==> src/rtl/fetch_unit.sv <==
// fetch_unit: instruction-fetch stage ahead of the control unit.
// Holds PC and IR, fetches words over a req/ack handshake and computes the
// next PC from control's M2/M13 selects when control strobes pc_flag.
// Optional build macro: FETCH_STALL_CNT_EN adds a saturating count of
// cycles spent waiting in REQ for imem_ack.
module fetch_unit #(
  parameter int              ADDR_W   = 16,
  parameter int              DATA_W   = 32,
  parameter logic [ADDR_W-1:0] RESET_PC = '0
) (
  input  logic              clk,
  input  logic              reset,
  input  logic              pc_flag,
  input  logic              M2,
  input  logic              M13,
  output logic              imem_req,
  output logic [ADDR_W-1:0] imem_addr,
  input  logic [DATA_W-1:0] imem_rdata,
  input  logic              imem_ack,
  output logic [ADDR_W-1:0] pc,
  output logic              instr_valid,
  output logic              fetch_busy,
  output logic [3:0]        opcode,
  output logic [3:0]        rd,
  output logic [3:0]        rs,
  output logic [3:0]        rt,
  output logic [15:0]       imm,
  output logic [15:0]       stall_cnt
);

  // Wide enough to sign-extend the 16-bit immediate and to cover the PC.
  localparam int EXT_W = (ADDR_W > 16) ? ADDR_W : 16;

  typedef enum logic [1:0] {IDLE, REQ, READY} state_t;

  state_t              state, state_nxt;
  logic [DATA_W-1:0]   ir;
  logic [ADDR_W-1:0]   next_pc;
  logic [ADDR_W-1:0]   seq_pc;
  logic signed [EXT_W-1:0] imm_ext;
  logic                load_ir;
  logic                adv_pc;

  // State register; reset returns to IDLE so one idle cycle precedes a fetch.
  always_ff @(posedge clk) begin
    if (!reset) state <= IDLE;
    else        state <= state_nxt;
  end

  // Next-state and handshake decode; pc_flag only matters in READY, ack only in REQ.
  always_comb begin
    state_nxt = state;
    imem_req  = 1'b0;
    load_ir   = 1'b0;
    adv_pc    = 1'b0;
    case (state)
      IDLE:  state_nxt = REQ;
      REQ: begin
        imem_req = 1'b1;
        if (imem_ack) begin
          load_ir   = 1'b1;
          state_nxt = READY;
        end
      end
      READY: begin
        if (pc_flag) begin
          adv_pc    = 1'b1;
          state_nxt = REQ;
        end
      end
      default: state_nxt = IDLE;
    endcase
  end

  // Next PC: sequential, absolute jump from IR, or PC-relative branch; all mod 2^ADDR_W.
  always_comb begin
    imm_ext = EXT_W'($signed(ir[15:0]));
    seq_pc  = pc + ADDR_W'(1);
    next_pc = seq_pc;
    if (M2) begin
      if (M13) next_pc = ir[ADDR_W-1:0];
      else     next_pc = seq_pc + imm_ext[ADDR_W-1:0];
    end
  end

  // PC and IR; reset wins over a simultaneous ack or accepted pc_flag.
  always_ff @(posedge clk) begin
    if (!reset) begin
      pc <= RESET_PC;
      ir <= '0;
    end else begin
      if (load_ir) ir <= imem_rdata;
      if (adv_pc)  pc <= next_pc;
    end
  end

  assign instr_valid = (state == READY);
  assign fetch_busy  = ~instr_valid;
  assign imem_addr   = pc;

  assign opcode = ir[31:28];
  assign rd     = ir[27:24];
  assign rs     = ir[23:20];
  assign rt     = ir[19:16];
  assign imm    = ir[15:0];

`ifdef FETCH_STALL_CNT_EN
  logic [15:0] stall_q;

  // Count REQ cycles without ack; saturate rather than wrap.
  always_ff @(posedge clk) begin
    if (!reset)                                        stall_q <= '0;
    else if (state == REQ && !imem_ack && stall_q != 16'hFFFF) stall_q <= stall_q + 16'd1;
  end

  assign stall_cnt = stall_q;
`else
  assign stall_cnt = '0;
`endif

endmodule

==> config.mk <==
export PLATFORM = ihp-sg13g2
export DESIGN_NAME = fetch_unit
export DESIGN_NICKNAME = d
export VERILOG_FILES = /design/src/rtl/fetch_unit.sv
export SDC_FILE = /design/constraint.sdc
export NUM_CORES = 1
export LEC_CHECK = 0
export BUFFER_PORTS_ARGS = -buffer_cell sg13g2_buf_2
export CAP_MARGIN = 30
export CORE_AREA = 20 20 101 183
export CTS_CLUSTER_SIZE = 4
export DETAILED_ROUTE_END_ITERATION = 16
export DIE_AREA = 0 0 121 203
export PLACE_DENSITY = 0.84
export SYNTH_ARGS = -nofsm -noshare
export SYNTH_HDL_FRONTEND = slang
export SYNTH_SLANG_ARGS = --single-unit
export TNS_END_PERCENT = 1
==> constraint.sdc <==
create_clock -name clk -period 4.25 [get_ports clk]
set_input_delay 0.425 -clock clk [delete_from_list [all_inputs] [get_ports clk]]
set_output_delay 0.425 -clock clk [all_outputs]
set_load 0.05 [all_outputs]
==> ihp-sg13g2_excerpts/config.mk <==
# From ihp-sg13g2/config.mk (excerpt)
# A value set with ?= is a default, which the design's own settings replace.
export DONT_USE_CELLS += \
sg13g2_lgcp_1 \
sg13g2_sighold \
sg13g2_slgcp_1 \
sg13g2_dfrbp_2
export IO_PLACER_V ?= Metal2
export IO_PLACER_H ?= Metal3
export CORE_MARGIN ?= 17.5
export PLACE_DENSITY ?= 0.65
export MIN_ROUTING_LAYER    ?= Metal2
export MAX_ROUTING_LAYER    ?= Metal5
==> ihp-sg13g2_excerpts/tech.lef <==
# From ihp-sg13g2/lef/sg13g2_tech.lef (excerpt)
LAYER Metal1
  TYPE ROUTING ;
  DIRECTION HORIZONTAL ;
  PITCH 0.42 ;
  WIDTH 0.16 ;
END Metal1
LAYER Metal2
  TYPE ROUTING ;
  DIRECTION VERTICAL ;
  PITCH 0.48 ;
  WIDTH 0.20 ;
END Metal2
LAYER Metal3
  TYPE ROUTING ;
  DIRECTION HORIZONTAL ;
  PITCH 0.42 ;
  WIDTH 0.20 ;
END Metal3
LAYER Metal4
  TYPE ROUTING ;
  DIRECTION VERTICAL ;
  PITCH 0.48 ;
  WIDTH 0.20 ;
END Metal4
LAYER Metal5
  TYPE ROUTING ;
  DIRECTION HORIZONTAL ;
  PITCH 0.42 ;
  WIDTH 0.20 ;
END Metal5
# From ihp-sg13g2/lef/sg13g2_stdcell.lef (excerpt)
SITE CoreSite
  CLASS CORE ;
  SIZE 0.48 BY 3.78 ;
END CoreSite
==> ihp-sg13g2_excerpts/setRC.tcl <==
# From ihp-sg13g2/setRC.tcl (excerpt)
# kohm/um and pF/um, for estimates until the routed wires are extracted.
set_layer_rc -layer Metal2 -resistance 2.53519E-03 -capacitance 1.69121E-04
set_layer_rc -layer Metal3 -resistance 1.54329E-03 -capacitance 1.82832E-04
set_layer_rc -layer Metal4 -resistance 6.31424E-04 -capacitance 1.66454E-04
set_layer_rc -layer Metal5 -resistance 6.84051E-04 -capacitance 8.57431E-05
set_wire_rc -signal -resistance 2.07259E-03 -capacitance 1.73072E-04
set_wire_rc -clock -resistance 2.48603E-03 -capacitance 1.44812E-04
==> ihp-sg13g2_excerpts/cells.lib <==
/* Parts of the Liberty data used for synthesis and timing (excerpt, values as in the source).
   Cells: for some kinds of gate, the type with the most total area after synthesis of the first
   run. Some cells of the worst setup path after synthesis of the first run are included. Delay
   tables are given for some arcs of that path. The other tables are samples, cut to their first
   index points. Everything else is left out. */
/* ihp-sg13g2/lib/sg13g2_stdcell_typ_1p20V_25C.lib */
library (sg13g2_stdcell_typ_1p20V_25C) {
  delay_model : table_lookup;
  capacitive_load_unit (1,pf);
  leakage_power_unit : "1pW";
  time_unit : "1ns";
  voltage_unit : "1V";
  nom_temperature : 25;
  nom_voltage : 1.2;
  operating_conditions (sg13g2_stdcell_typ_1p20V_25C) {
    process : 1;
    temperature : 25;
    voltage : 1.2;
  }
  power_lut_template (POWER_7x7ds1) {
    variable_1 : input_transition_time;
    variable_2 : total_output_net_capacitance;
  }
  lu_table_template (TIMING_DELAY_7x7ds1) {
    variable_1 : input_net_transition;
    variable_2 : total_output_net_capacitance;
  }
  power_lut_template (passive_POWER_7x1ds1) {
    variable_1 : input_transition_time;
  }
  cell (sg13g2_a21oi_1) {
    area : 9.072;
    cell_leakage_power : 114.477;
    pin (Y) {
      direction : "output";
      function : "!((A1*A2)+B1)";
    }
    pin (A1) {
      direction : "input";
      capacitance : 0.00301392;
    }
    pin (A2) {
      direction : "input";
      capacitance : 0.00304949;
    }
    pin (B1) {
      direction : "input";
      capacitance : 0.00287829;
    }
  }
  cell (sg13g2_dfrbpq_1) {
    area : 48.9888;
    cell_leakage_power : 510.516;
    pin (Q) {
      direction : "output";
      function : "IQ";
      timing () {
        related_pin : "CLK";
        timing_sense : non_unate;
        timing_type : rising_edge;
        cell_rise (TIMING_DELAY_7x7ds1) {
          index_1 ("0.0186, 0.0966, 0.174, 0.3294, 0.6408, 1.263, 2.5074");
          index_2 ("0.001, 0.0234, 0.039, 0.0648, 0.108, 0.18, 0.3");
          values ( \
            "0.156312, 0.221556, 0.264872, 0.336742, 0.456284, 0.655461, 0.98727", \
            "0.193883, 0.259702, 0.303134, 0.374646, 0.494267, 0.693571, 1.02603", \
            "0.219552, 0.28525, 0.328671, 0.400172, 0.519756, 0.718981, 1.05283", \
            "0.258003, 0.323679, 0.367198, 0.438686, 0.558207, 0.75734, 1.0894", \
            "0.313349, 0.378983, 0.422406, 0.494019, 0.613563, 0.812697, 1.14462", \
            "0.389671, 0.455303, 0.498808, 0.570266, 0.689911, 0.889149, 1.22102", \
            "0.492522, 0.55849, 0.601935, 0.673454, 0.793027, 0.992345, 1.32417" \
          );
        }
      }
    }
    pin (CLK) {
      direction : "input";
      capacitance : 0.00276968;
      internal_power () {
        rise_power (passive_POWER_7x1ds1) {
          index_1 ("0.0186, 0.0966, 0.174");
          values ( \
            "0.0110468, 0.0106605, 0.0106869" \
          );
        }
      }
    }
    pin (D) {
      direction : "input";
      capacitance : 0.00141962;
    }
    pin (RESET_B) {
      direction : "input";
      capacitance : 0.00508666;
    }
    ff (IQ,IQN) {
      clear : "RESET_B'";
      clocked_on : "CLK";
      next_state : "D";
    }
  }
  cell (sg13g2_nand2_1) {
    area : 7.2576;
    cell_leakage_power : 81.2456;
    pin (Y) {
      direction : "output";
      function : "!(A*B)";
    }
    pin (A) {
      direction : "input";
      capacitance : 0.00288593;
    }
    pin (B) {
      direction : "input";
      capacitance : 0.00297812;
    }
  }
  cell (sg13g2_o21ai_1) {
    area : 9.072;
    cell_leakage_power : 126.64;
    pin (Y) {
      direction : "output";
      function : "!((A1+A2)*B1)";
      internal_power () {
        related_pin : "B1";
        rise_power (POWER_7x7ds1) {
          index_1 ("0.0186, 0.0966");
          index_2 ("0.001, 0.0234");
          values ( \
            "0.00172614, 0.00224959", \
            "0.00156982, 0.00200902" \
          );
        }
      }
    }
    pin (A1) {
      direction : "input";
      capacitance : 0.00337155;
    }
    pin (A2) {
      direction : "input";
      capacitance : 0.0033406;
    }
    pin (B1) {
      direction : "input";
      capacitance : 0.00320963;
    }
  }
  cell (sg13g2_xor2_1) {
    area : 14.5152;
    pin (X) {
      direction : "output";
      function : "(A^B)";
      timing () {
        related_pin : "B";
        timing_sense : non_unate;
        timing_type : combinational;
        cell_rise (TIMING_DELAY_7x7ds1) {
          index_1 ("0.0186, 0.0966, 0.174, 0.3294, 0.6408, 1.263, 2.5074");
          index_2 ("0.001, 0.0234, 0.039, 0.0648, 0.108, 0.18, 0.3");
          values ( \
            "0.0503842, 0.183117, 0.273298, 0.42212, 0.670837, 1.08611, 1.77777", \
            "0.0767082, 0.215298, 0.305925, 0.455268, 0.704626, 1.11947, 1.81107", \
            "0.0917659, 0.242442, 0.334193, 0.483548, 0.733268, 1.14924, 1.83965", \
            "0.110112, 0.290423, 0.388171, 0.540913, 0.791505, 1.20698, 1.89884", \
            "0.129515, 0.36617, 0.480128, 0.647618, 0.907891, 1.32669, 2.01918", \
            "0.146347, 0.473285, 0.617567, 0.817638, 1.10967, 1.55317, 2.25524", \
            "0.167825, 0.612529, 0.808798, 1.06911, 1.42587, 1.9389, 2.69711" \
          );
        }
      }
    }
    pin (A) {
      direction : "input";
      capacitance : 0.00574527;
    }
    pin (B) {
      direction : "input";
      capacitance : 0.00513561;
    }
  }
}
======== The excerpt's cells in the synthesized netlist of the first run ========
instances and area
  cell                           number  total area (um^2)
  dfrbpq_1                       50      2449.4
  o21ai_1                        81      734.8
  a21oi_1                        64      580.6
  nand2_1                        78      566.1
  xor2_1                         3       43.5
  types not in the excerpt (31)  321     3176.6
  total                          597     7551.1

======== Slew, load and delay along the worst setup path after synthesis of the first run ========
Ideal clock, no wire load.
start of the path
  path kind ............................... register to register
  clock arrival at the launching flip-flop .. 0.0000 ns
arcs
  cell      pins      transitions   input transition (ns)  load capacitance (pF)  arc delay (ns)
  dfrbpq_1  CLK -> Q  rise -> rise  0.0000                 0.0696                 0.3411
  buf_16    A -> X    rise -> rise  0.2884                 0.0318                 0.1508
  and4_1    C -> X    rise -> rise  0.0346                 0.0087                 0.1702
  buf_8     A -> X    rise -> rise  0.0655                 0.0268                 0.0888
  nand4_1   D -> Y    rise -> fall  0.0289                 0.0050                 0.1186
  xor2_1    B -> X    fall -> rise  0.0980                 0.0267                 0.2349
  nand2_2   A -> Y    rise -> fall  0.2618                 0.0061                 0.0881
  a221oi_1  B1 -> Y   fall -> rise  0.0676                 0.0135                 0.2253
  or4_1     A -> X    rise -> rise  0.2362                 0.0025                 0.1630
  and4_1    B -> X    rise -> rise  0.0308                 0.0087                 0.1609
  buf_8     A -> X    rise -> rise  0.0608                 0.0239                 0.0853
  o21ai_1   A1 -> Y   rise -> fall  0.0273                 0.0029                 0.0573
  nand2_1   B -> Y    fall -> rise  0.0381                 0.0102                 0.0609
  mux2_1    S -> X    rise -> fall  0.0576                 0.0030                 0.1612
  nor4_1    B -> Y    fall -> rise  0.0361                 0.0014                 0.1215
end of the path
  arrival time ............................ 2.2279 ns
  required time ........................... 4.1116 ns
  setup slack ............................. 1.8837 ns

==> results.toml, run 1 <==
[cts]
cts.sinks = 50
cts_tree = "done"
cts_resized = 0
cts.path.max_buffers = 2
clkTransAtPathRegs_ns = 0.03
clk_root_buffer_cell = "buf_8"
ctsHoldBuffers = 0
numCtsBuffers = 9
post_cts.repair.setup_buffers = 0
clock_latency_ns = 0.18
htree_levels = 3

[grt]
grt_first_pass_wirelength_um = 28700
grt_overflow = 0
antenna_found_initial = 0
grt_max_degree = 9
grt_pass1_vias = 4376
track_usage_pct = 10.4

[floorplan]
die_w_um = 121
rows = 42
die_area_mm2 = 0.0246
io_pins = 121
die_h_um = 203
core_mm2 = 0.0128
start_util_pct = 59.0
tapCellCount = 0

[logic_synthesis]
syn_avg_cell_area_um2 = 12.6
synthDistinctLibCells = 36
synth.ff_latch_count = 50
yosysSeqAreaShare_pct = 32.4
synth_area_mm2 = 0.00755
ys_warn_count = 1
syn_inst = 597

[routing]
final_antenna_net_count = 0
via_per_inst = 6.12
vias = 4587
wl_metal4_um = 1390
wl_per_cell_um = 24.3
drt-total-wl_um = 18200
wl_metal2_um = 9400
metal3_length_um = 7450
drt_iter0_markers = 421
route.detailed.drc = 0
drtPass1Iterations = 5
top_layer_used = "Metal4"

[setup_path]
start_kind = "flip-flop"
slowest_delay_ns = 0.39
cp-end-kind = "flip-flop"
crit_top_cell = "and4_1"
slowest_stage = "nand4_1"
cp_data_arrival_time_ns = 2.62
crit_fanout = 8
worstPathRequired_ns = 4.31
worstPathCellList = "and4_1, buf_1, nand4_1, nor2_2, xor2_1, nand2_1, or4_1, and4_1, a221oi_1, nor3_2, o21ai_1, and4_1"
path_class = "flip-flop to flip-flop"

[timing]
finalHoldViolations = 0
setup_violations = 0
setup-tns-final_ns = 0
fin_hold_ws_ns = 0.306
period_share_pct = 60.1
max_freq_mhz = 391
slew_headroom_pct = 84.1
drv_fanout = 0
rsz0062_at_grt = "false"
period_needed_ns = 2.56
drv_slew = 0
fin_skew_ns = 0.00387
tightest_slew_ns = 0.397

[placed_design]
io_buffers = 104
place_congestion = 0.581
dp_hpwl_um = 15000

[outcome]
status = "completed"

[layout]
syn_to_final_growth_pct = 17.3
drive_gt1_share_pct = 15.8
nNetsFinal = 783
num_antenna_cells = 0
fin_util_pct = 69.2

[run]
cap_violations = 0

[power_and_ir_drop]
pwr_density_cell_mw_per_mm2 = 125
p_total_w = 0.00111
ir_worst_vdd_v = 0.00166
p_leak_nw = 286

[hold_path]
hold_class = "flip-flop to flip-flop"
## synthesized netlist by cell type
master     n  area, um^2
or4_1      3        43.5
nand4_1    8        87.1
or2_1      6        54.4
buf_8      3        70.8
nand2b_1   9        81.6
nor2_1    48         348
tielo      1        7.26
and3_1     4        50.8
and3_2     1        12.7
and4_1     6        87.1
tiehi      1        7.26
buf_2     11        99.8
nor4_1     4        43.5
inv_1     22         120
a221oi_1  18         261
nand3b_1   2        25.4
a22oi_1   11         119
nor3_1    16         145
xor2_1     3        43.5
mux2_1    14         254
nor2b_1    7        63.5
nor2_2     1        10.9
nand2_2    1        10.9
nand2_1   78         566
and2_1     9        81.6
a21o_1    11         140
or3_1      2        25.4
dfrbpq_1  50        2450
a21oi_1   64         581
o21ai_1   81         735
buf_16     1        45.4
buf_4      2        29.0
xnor2_1   12         174
buf_1     70         508
nor3_2     2        32.7
nand3_1   15         136
## worst paths after layout
check	end	depth (start not counted)	slack, ns	from
worst min register to register	ir[27]	2	0.31	ir[27]
worst max-delay path	imem_addr[15]	12	1.69	imem_addr[0]
worst min-delay path	ir[27]	2	0.31	ir[27]
worst max register to register	imem_addr[15]	12	1.69	imem_addr[0]
## area by class of cell
class	count	area, um^2
timing repair buffer	160	1350
multi-input combinational	436	4210
tie	66	479
inverter	22	120
clock inverter	6	32.7
fill	672	3940
clock buffer	9	212
sequential	50	2450
## worst max-delay path, delay by kind of cell, from the launching register on
family / cells / cell delay [ns]
AOI/OAI and AO/OA: 2 / 0.28
DFF: 1 / 0.24
buffers and inverters: 1 / 0.16
xor gates and xnor gates: 1 / 0.28
and+or+nand+nor: 8 / 1.47
## cell families (layout without fill, tap and decap cells)
group / Yosys count / count (layout) / share of synthesized area, %
AOI/OAI and AO/OA: 185 / 185 / 24.3
other: 2 / 66 / 0.192
muxes: 14 / 14 / 3.36
xor gates and xnor gates: 15 / 15 / 2.88
and+or+nand+nor: 222 / 222 / 25.3
DFF: 50 / 50 / 32.4
buffers and inverters: 109 / 197 / 11.6
## cells in the final DEF (no fill, tap or decap), drive strengths merged, types with 6 or more instances in the layout
| cell | n |
|---|---|
| a21o | 11 |
| a21oi | 64 |
| a221oi | 18 |
| a22oi | 11 |
| and2 | 9 |
| and4 | 6 |
| buf | 169 |
| dfrbpq | 50 |
| inv | 28 |
| mux2 | 14 |
| nand2 | 79 |
| nand2b | 9 |
| nand3 | 15 |
| nand4 | 8 |
| nor2 | 49 |
| nor2b | 7 |
| nor3 | 18 |
| o21ai | 81 |
| or2 | 6 |
| tiehi | 50 |
| tielo | 16 |
| xnor2 | 12 |
## report_power, final
group	internal (W)	switching (W)	total (W)
clock	0.000160	0.000125	0.000286
sequential	0.000658	0.0000115	0.000669
combinational	0.0000444	0.000111	0.000156
## through the flow
| step | setup slack, ns | cells | cell area, um^2 |
|---|---|---|---|
| after floorplan | 1.88 | 661 | 8020 |
| after global routing | 1.41 | 749 | 8860 |
| final | 1.69 | 749 | 8860 |
| after global placement | 1.82 | 734 | 8610 |
| after detailed placement | 1.74 | 734 | 8610 |
| after CTS | 1.72 | 749 | 8860 |
## sequential cells by signal, summed over array words and instances (netlist names)
name       flops
ir            32
imem_addr     16
state          2
## layer usage
layer,vias up,GRT usage [%]
Metal5,-,0
Metal4,0,1.01
Metal3,232,14.4
Metal2,2039,27.7
Metal1,2316,-
(Power assumes the default switching activity.)
==> run 2, diff against run 1 <==
--- a/config.mk
+++ b/config.mk
@@ -7,11 +7,11 @@
 export LEC_CHECK = 0
 export BUFFER_PORTS_ARGS = -buffer_cell sg13g2_buf_2
 export CAP_MARGIN = 30
-export CORE_AREA = 20 20 101 183
+export CORE_AREA = 20 20 108 198
 export CTS_CLUSTER_SIZE = 4
 export DETAILED_ROUTE_END_ITERATION = 16
-export DIE_AREA = 0 0 121 203
-export PLACE_DENSITY = 0.84
+export DIE_AREA = 0 0 128 218
+export PLACE_DENSITY = 0.75
 export SYNTH_ARGS = -nofsm -noshare
 export SYNTH_HDL_FRONTEND = slang
 export SYNTH_SLANG_ARGS = --single-unit
==> constraint.sdc (replaced) <==
create_clock -name clk -period 2.28 [get_ports clk]
set_input_delay 0.228 -clock clk [delete_from_list [all_inputs] [get_ports clk]]
set_output_delay 0.228 -clock clk [all_outputs]
set_load 0.05 [all_outputs]
==> results.toml, run 2 (synthesis results as in run 1) <==
[outcome]
status = "completed"

[layout]
final_common_cell = "buf_2"
drive_gt1_share_pct = 16.9
syn_to_final_growth_pct = 20.1
top_register = "ir"
fillers = 895
nNetsFinal = 808
num_antenna_cells = 0
most-common-layout-cells = "buf_2, o21ai_1, nand2_1"
largest_reg_flops = 32

[routing]
drtPass1Iterations = 5
final_antenna_net_count = 0
wl_metal4_um = 1410
drt-total-wl_um = 19000
metal3_length_um = 7400
via_per_inst = 5.95
drt_iter0_markers = 339
top_layer_used = "Metal5"
wl_per_cell_um = 24.5
wl_metal2_um = 10100
vias = 4602
route.detailed.drc = 0

[power_and_ir_drop]
power.share.switching_pct = 22.4
intPower_w = 0.00161
power_frac_comb_pct = 14.1
p_clk_share_pct = 25.7
p_leak_nw = 423
power_switching_w = 0.000463
seqPwrFrac_pct = 60.2
pwr_density_cell_mw_per_mm2 = 229
ir_worst_vdd_v = 0.00757

[timing]
finalHoldViolations = 0
max_freq_mhz = 464
drv_slew = 0
fin_skew_ns = 0.00355
rsz0062_at_grt = "false"
slew_headroom_pct = 89.3
fin_ws_ns = 0.124
drv_fanout = 0
setup-tns-final_ns = 0
setup_violations = 0
period_needed_ns = 2.16
tightest_slew_ns = 0.268
period_share_pct = 94.6

[grt]
grt_max_degree = 9
track_usage_pct = 9.35
grt_pass1_vias = 4313
grt_first_pass_wirelength_um = 29100
grt_overflow = 0
antenna_found_initial = 0

[placed_design]
place_congestion = 0.593
dp_hpwl_um = 15800
io_buffers = 104
dpl_worst_slack_ns = 0.0728

[cts]
ctsHoldBuffers = 0
clk_root_buffer_cell = "buf_8"
cts.path.max_buffers = 2
clkTransAtPathRegs_ns = 0.03
numCtsBuffers = 9
clock_latency_ns = 0.18
cts.sinks = 50
cts_tree = "done"
htree_levels = 3

[floorplan]
start_util_pct = 49.4
core_mm2 = 0.0153
rows = 46
die_h_um = 218
die_area_mm2 = 0.0279
io_pins = 121
tapCellCount = 0
die_w_um = 128

[hold_path]
hold_class = "input port to flip-flop"

[setup_path]
crit_fanout = 5
path_class = "flip-flop to flip-flop"
cp-end-kind = "flip-flop"
cp_data_arrival_time_ns = 2.20
start_kind = "flip-flop"
worstPathRequired_ns = 2.32

[run]
cap_violations = 0
run 2: cell types whose count changed in the layout (fill, tap and decap cells not counted), sizes merged:
cell,change
buf,+25
run 2: layout make-up:
type | instances | area (um^2) | area share [%]
sequential | 50 | 2450 | 27.1
timing repair buffer | 185 | 1540 | 17.0
clock inverter | 6 | 32.7 | 0.360
multi-input combinational | 436 | 4230 | 46.6
inverter | 22 | 120 | 1.32
clock buffer | 9 | 212 | 2.34
tie | 66 | 479 | 5.28
run 2: what timing repair did:
item                                    4_1_cts  5_1_grt
endpoints found under the setup margin        0        6
setup buffers                                 0        7
resized for setup                             0        8
hold endpoints to repair                      0        0
run 2: per-layer routing:
metal / vias up / global-route usage [%]
Metal1: 2360 / -
Metal2: 2026 / 25.5
Metal3: 214 / 12.8
Metal4: 2 / 0.491
Metal5: - / 0
run 2: power groups by stage:
| stage | Sequential [W] | Combinational [W] | Clock (W) |
|---|---|---|---|
| floorplan | 0.00130 | 0.000165 | 0 |
| global placement | 0.00126 | 0.000283 | 0 |
| detailed placement | 0.00126 | 0.000288 | 0 |
| CTS | 0.00125 | 0.000289 | 0.000548 |
| global route | 0.00125 | 0.000318 | 0.000583 |
| finish | 0.00125 | 0.000292 | 0.000533 |
run 2: final timing paths:
path / from / to / slack (ns) / cells past startpoint
setup / recovery: imem_addr[1] / imem_addr[10] / 0.12 / 15
hold / removal: imem_rdata[12] / ir[12] / 0.22 / 3
setup reg to reg: imem_addr[1] / imem_addr[10] / 0.12 / 15
hold reg to reg: ir[28] / ir[28] / 0.31 / 2
run 2: through the flow:
stage	cells	power, W	hold slack (ns)	util, %	instance area (um^2)
detailed placement	752	0.00155	0.299	57.3	8750
global route	774	0.00215	0.199	59.4	9070
floorplan	661	0.00146	0.334	-	8020
finish	774	0.00207	0.219	59.4	9070
global placement	752	0.00154	0.296	57.3	8750
CTS	767	0.00209	0.199	58.9	8990
run 2: critical path: stages (launching register included):
cell and delay [ns]:
dfrbpq_1 0.22, buf_2 0.12, a22oi_1 0.07, a221oi_1 0.20
a21o_1 0.16, and3_1 0.13, a221oi_1 0.09, buf_2 0.12
buf_1 0.08, or3_1 0.16, buf_1 0.13, a21oi_1 0.11
a221oi_1 0.06, o21ai_1 0.13, a22oi_1 0.08, a221oi_1 0.15
==> run 3, diff against run 2 <==
--- a/config.mk
+++ b/config.mk
@@ -7,12 +7,13 @@
 export LEC_CHECK = 0
 export BUFFER_PORTS_ARGS = -buffer_cell sg13g2_buf_2
 export CAP_MARGIN = 30
-export CORE_AREA = 20 20 108 198
+export CORE_AREA = 18 18 106 195
+export CTS_BUF_LIST = sg13g2_buf_8
 export CTS_CLUSTER_SIZE = 4
 export DETAILED_ROUTE_END_ITERATION = 16
-export DIE_AREA = 0 0 128 218
+export DIE_AREA = 0 0 124 213
 export PLACE_DENSITY = 0.75
 export SYNTH_ARGS = -nofsm -noshare
 export SYNTH_HDL_FRONTEND = slang
 export SYNTH_SLANG_ARGS = --single-unit
-export TNS_END_PERCENT = 1
+export TNS_END_PERCENT = 30
==> results.toml, run 3 (synthesis results as in run 1) <==
[grt]
antenna_found_initial = 0
grt_first_pass_wirelength_um = 29900
grt_max_degree = 9
track_usage_pct = 10.0
grt_overflow = 0
grt_pass1_vias = 4387

[routing]
drt_iter0_markers = 336
drtPass1Iterations = 4
final_antenna_net_count = 0
route.detailed.drc = 0
wl_per_cell_um = 25.1
drt-total-wl_um = 19400
vias = 4730
wl_metal2_um = 10300
wl_metal4_um = 1560
via_per_inst = 6.11
metal3_length_um = 7570

[hold_path]
hold_depth = 3
worstHoldStart = "imem_rdata[11]"
hold_class = "input port to flip-flop"

[setup_path]
crit_path_start = "imem_addr[2]"
rr_worst_depth = 13
path_class = "flip-flop to flip-flop"
worstPathRequired_ns = 2.32
cp.depth = 13
cp-end-kind = "flip-flop"
crit_fanout = 7
start_kind = "flip-flop"
cp_top_family = "simple AND/OR/NAND/NOR gates"
slowest_delay_ns = 0.23
cp_data_arrival_time_ns = 2.22
timing.rr.start = "imem_addr[2]"
crit_buf_inv = 2
worstPathCellList = "and4_2, buf_2, nand2_2, a21o_1, a221oi_1, a221oi_1, buf_2, or4_1, and4_2, o21ai_1, nand2_2, mux2_1, nor4_1"
slowest_stage = "and4_2"

[run]
cap_violations = 0

[placed_design]
placed_cells = 751
place_congestion = 0.583
dp_hpwl_um = 15700
io_buffers = 104
placed_cell_area_mm2 = 0.00875

[layout]
syn_to_final_growth_pct = 20.3
most-common-layout-cells = "buf_2, o21ai_1, nand2_1"
num_antenna_cells = 0
stdcell_count = 774
design_area_mm2 = 0.00909
drive_gt1_share_pct = 18.0
top_register = "ir"
nNetsFinal = 807
largest_reg_flops = 32
final_common_cell = "buf_2"

[floorplan]
die_w_um = 124
io_pins = 121
die_area_mm2 = 0.0264
die_h_um = 213
core_mm2 = 0.0152
tapCellCount = 0
start_util_pct = 49.7
rows = 46

[timing]
period_share_pct = 96.0
slew_headroom_pct = 90.0
period_needed_ns = 2.19
drv_fanout = 0
setup-tns-final_ns = 0
setup_violations = 0
drv_slew = 0
fin_hold_ws_ns = 0.219
fin_skew_ns = 0.00331
tightest_slew_ns = 0.252
rsz0062_at_grt = "true"
finalHoldViolations = 0
max_freq_mhz = 457

[power_and_ir_drop]
p_total_w = 0.00209
ir_worst_vdd_v = 0.00321
p_leak_nw = 413
pwr_density_cell_mw_per_mm2 = 230

[cts]
numCtsBuffers = 9
cts.sinks = 50
clock_latency_ns = 0.18
clk_root_buffer_cell = "buf_8"
cts_tree = "done"
clkTransAtPathRegs_ns = 0.03
cts.path.max_buffers = 2
ctsHoldBuffers = 0
htree_levels = 3

[outcome]
status = "completed"
==> run 3: cell count changes in the layout (fill, tap and decap cells not counted), sizes merged <==
cell and change:
buf -1, inv +1
==> run 3: layer usage <==
layer   part of all wire (%)  vias up  global-route usage [%]
Metal1                     -     2359                       -
Metal2                    53     2130                    28.3
Metal3                    39      238                    13.1
Metal4                   8.0        3                   0.836
Metal5                  0.15        -                       0
==> run 3: repair_timing <==
item	in CTS	in global routing
pin swaps	2	8
setup buffers	2	5
setup endpoints to repair	2	7
resized for setup	0	13
==> run 3: layout make-up <==
cell class | instances | area (um^2)
inverter | 22 | 120
clock buffer | 9 | 212
fill | 904 | 6100
sequential | 50 | 2460
tie | 66 | 479
clock inverter | 7 | 38.1
timing repair buffer | 184 | 1550
multi-input combinational | 436 | 4230
==> run 3: path summary, 6_finish.rpt <==
kind / to / slack [ns]
hold / removal: ir[11] / 0.22
setup reg to reg: imem_addr[13] / 0.09
hold reg to reg: ir[31] / 0.31
setup / recovery: imem_addr[13] / 0.09
==> run 3: through the flow <==
stage	setup slack (ns)	util [%]
after global placement	0.0997	57.6
after floorplan	0.0103	-
after detailed placement	0.0171	57.6
final	0.0914	59.8
after global routing	-0.0245	59.8
after CTS	0.0434	59.4
==> run 3: where the power goes <==
group | total (W) | internal (W) | switching, W
logic | 0.000295 | 0.0000839 | 0.000211
registers | 0.00125 | 0.00123 | 0.0000219
clock network | 0.000547 | 0.000300 | 0.000246
total | 0.00209 | 0.00161 | 0.000479
==> run 3: worst reg2reg max path, stage by stage, from the launching register on <==
cell and delay [ns]:
dfrbpq_2 0.21, and4_2 0.23, buf_2 0.12, nand2_2 0.07
a21o_1 0.11, a221oi_1 0.20, a221oi_1 0.08, buf_2 0.12
or4_1 0.21, and4_2 0.15, o21ai_1 0.17, nand2_2 0.10
mux2_1 0.14, nor4_1 0.14
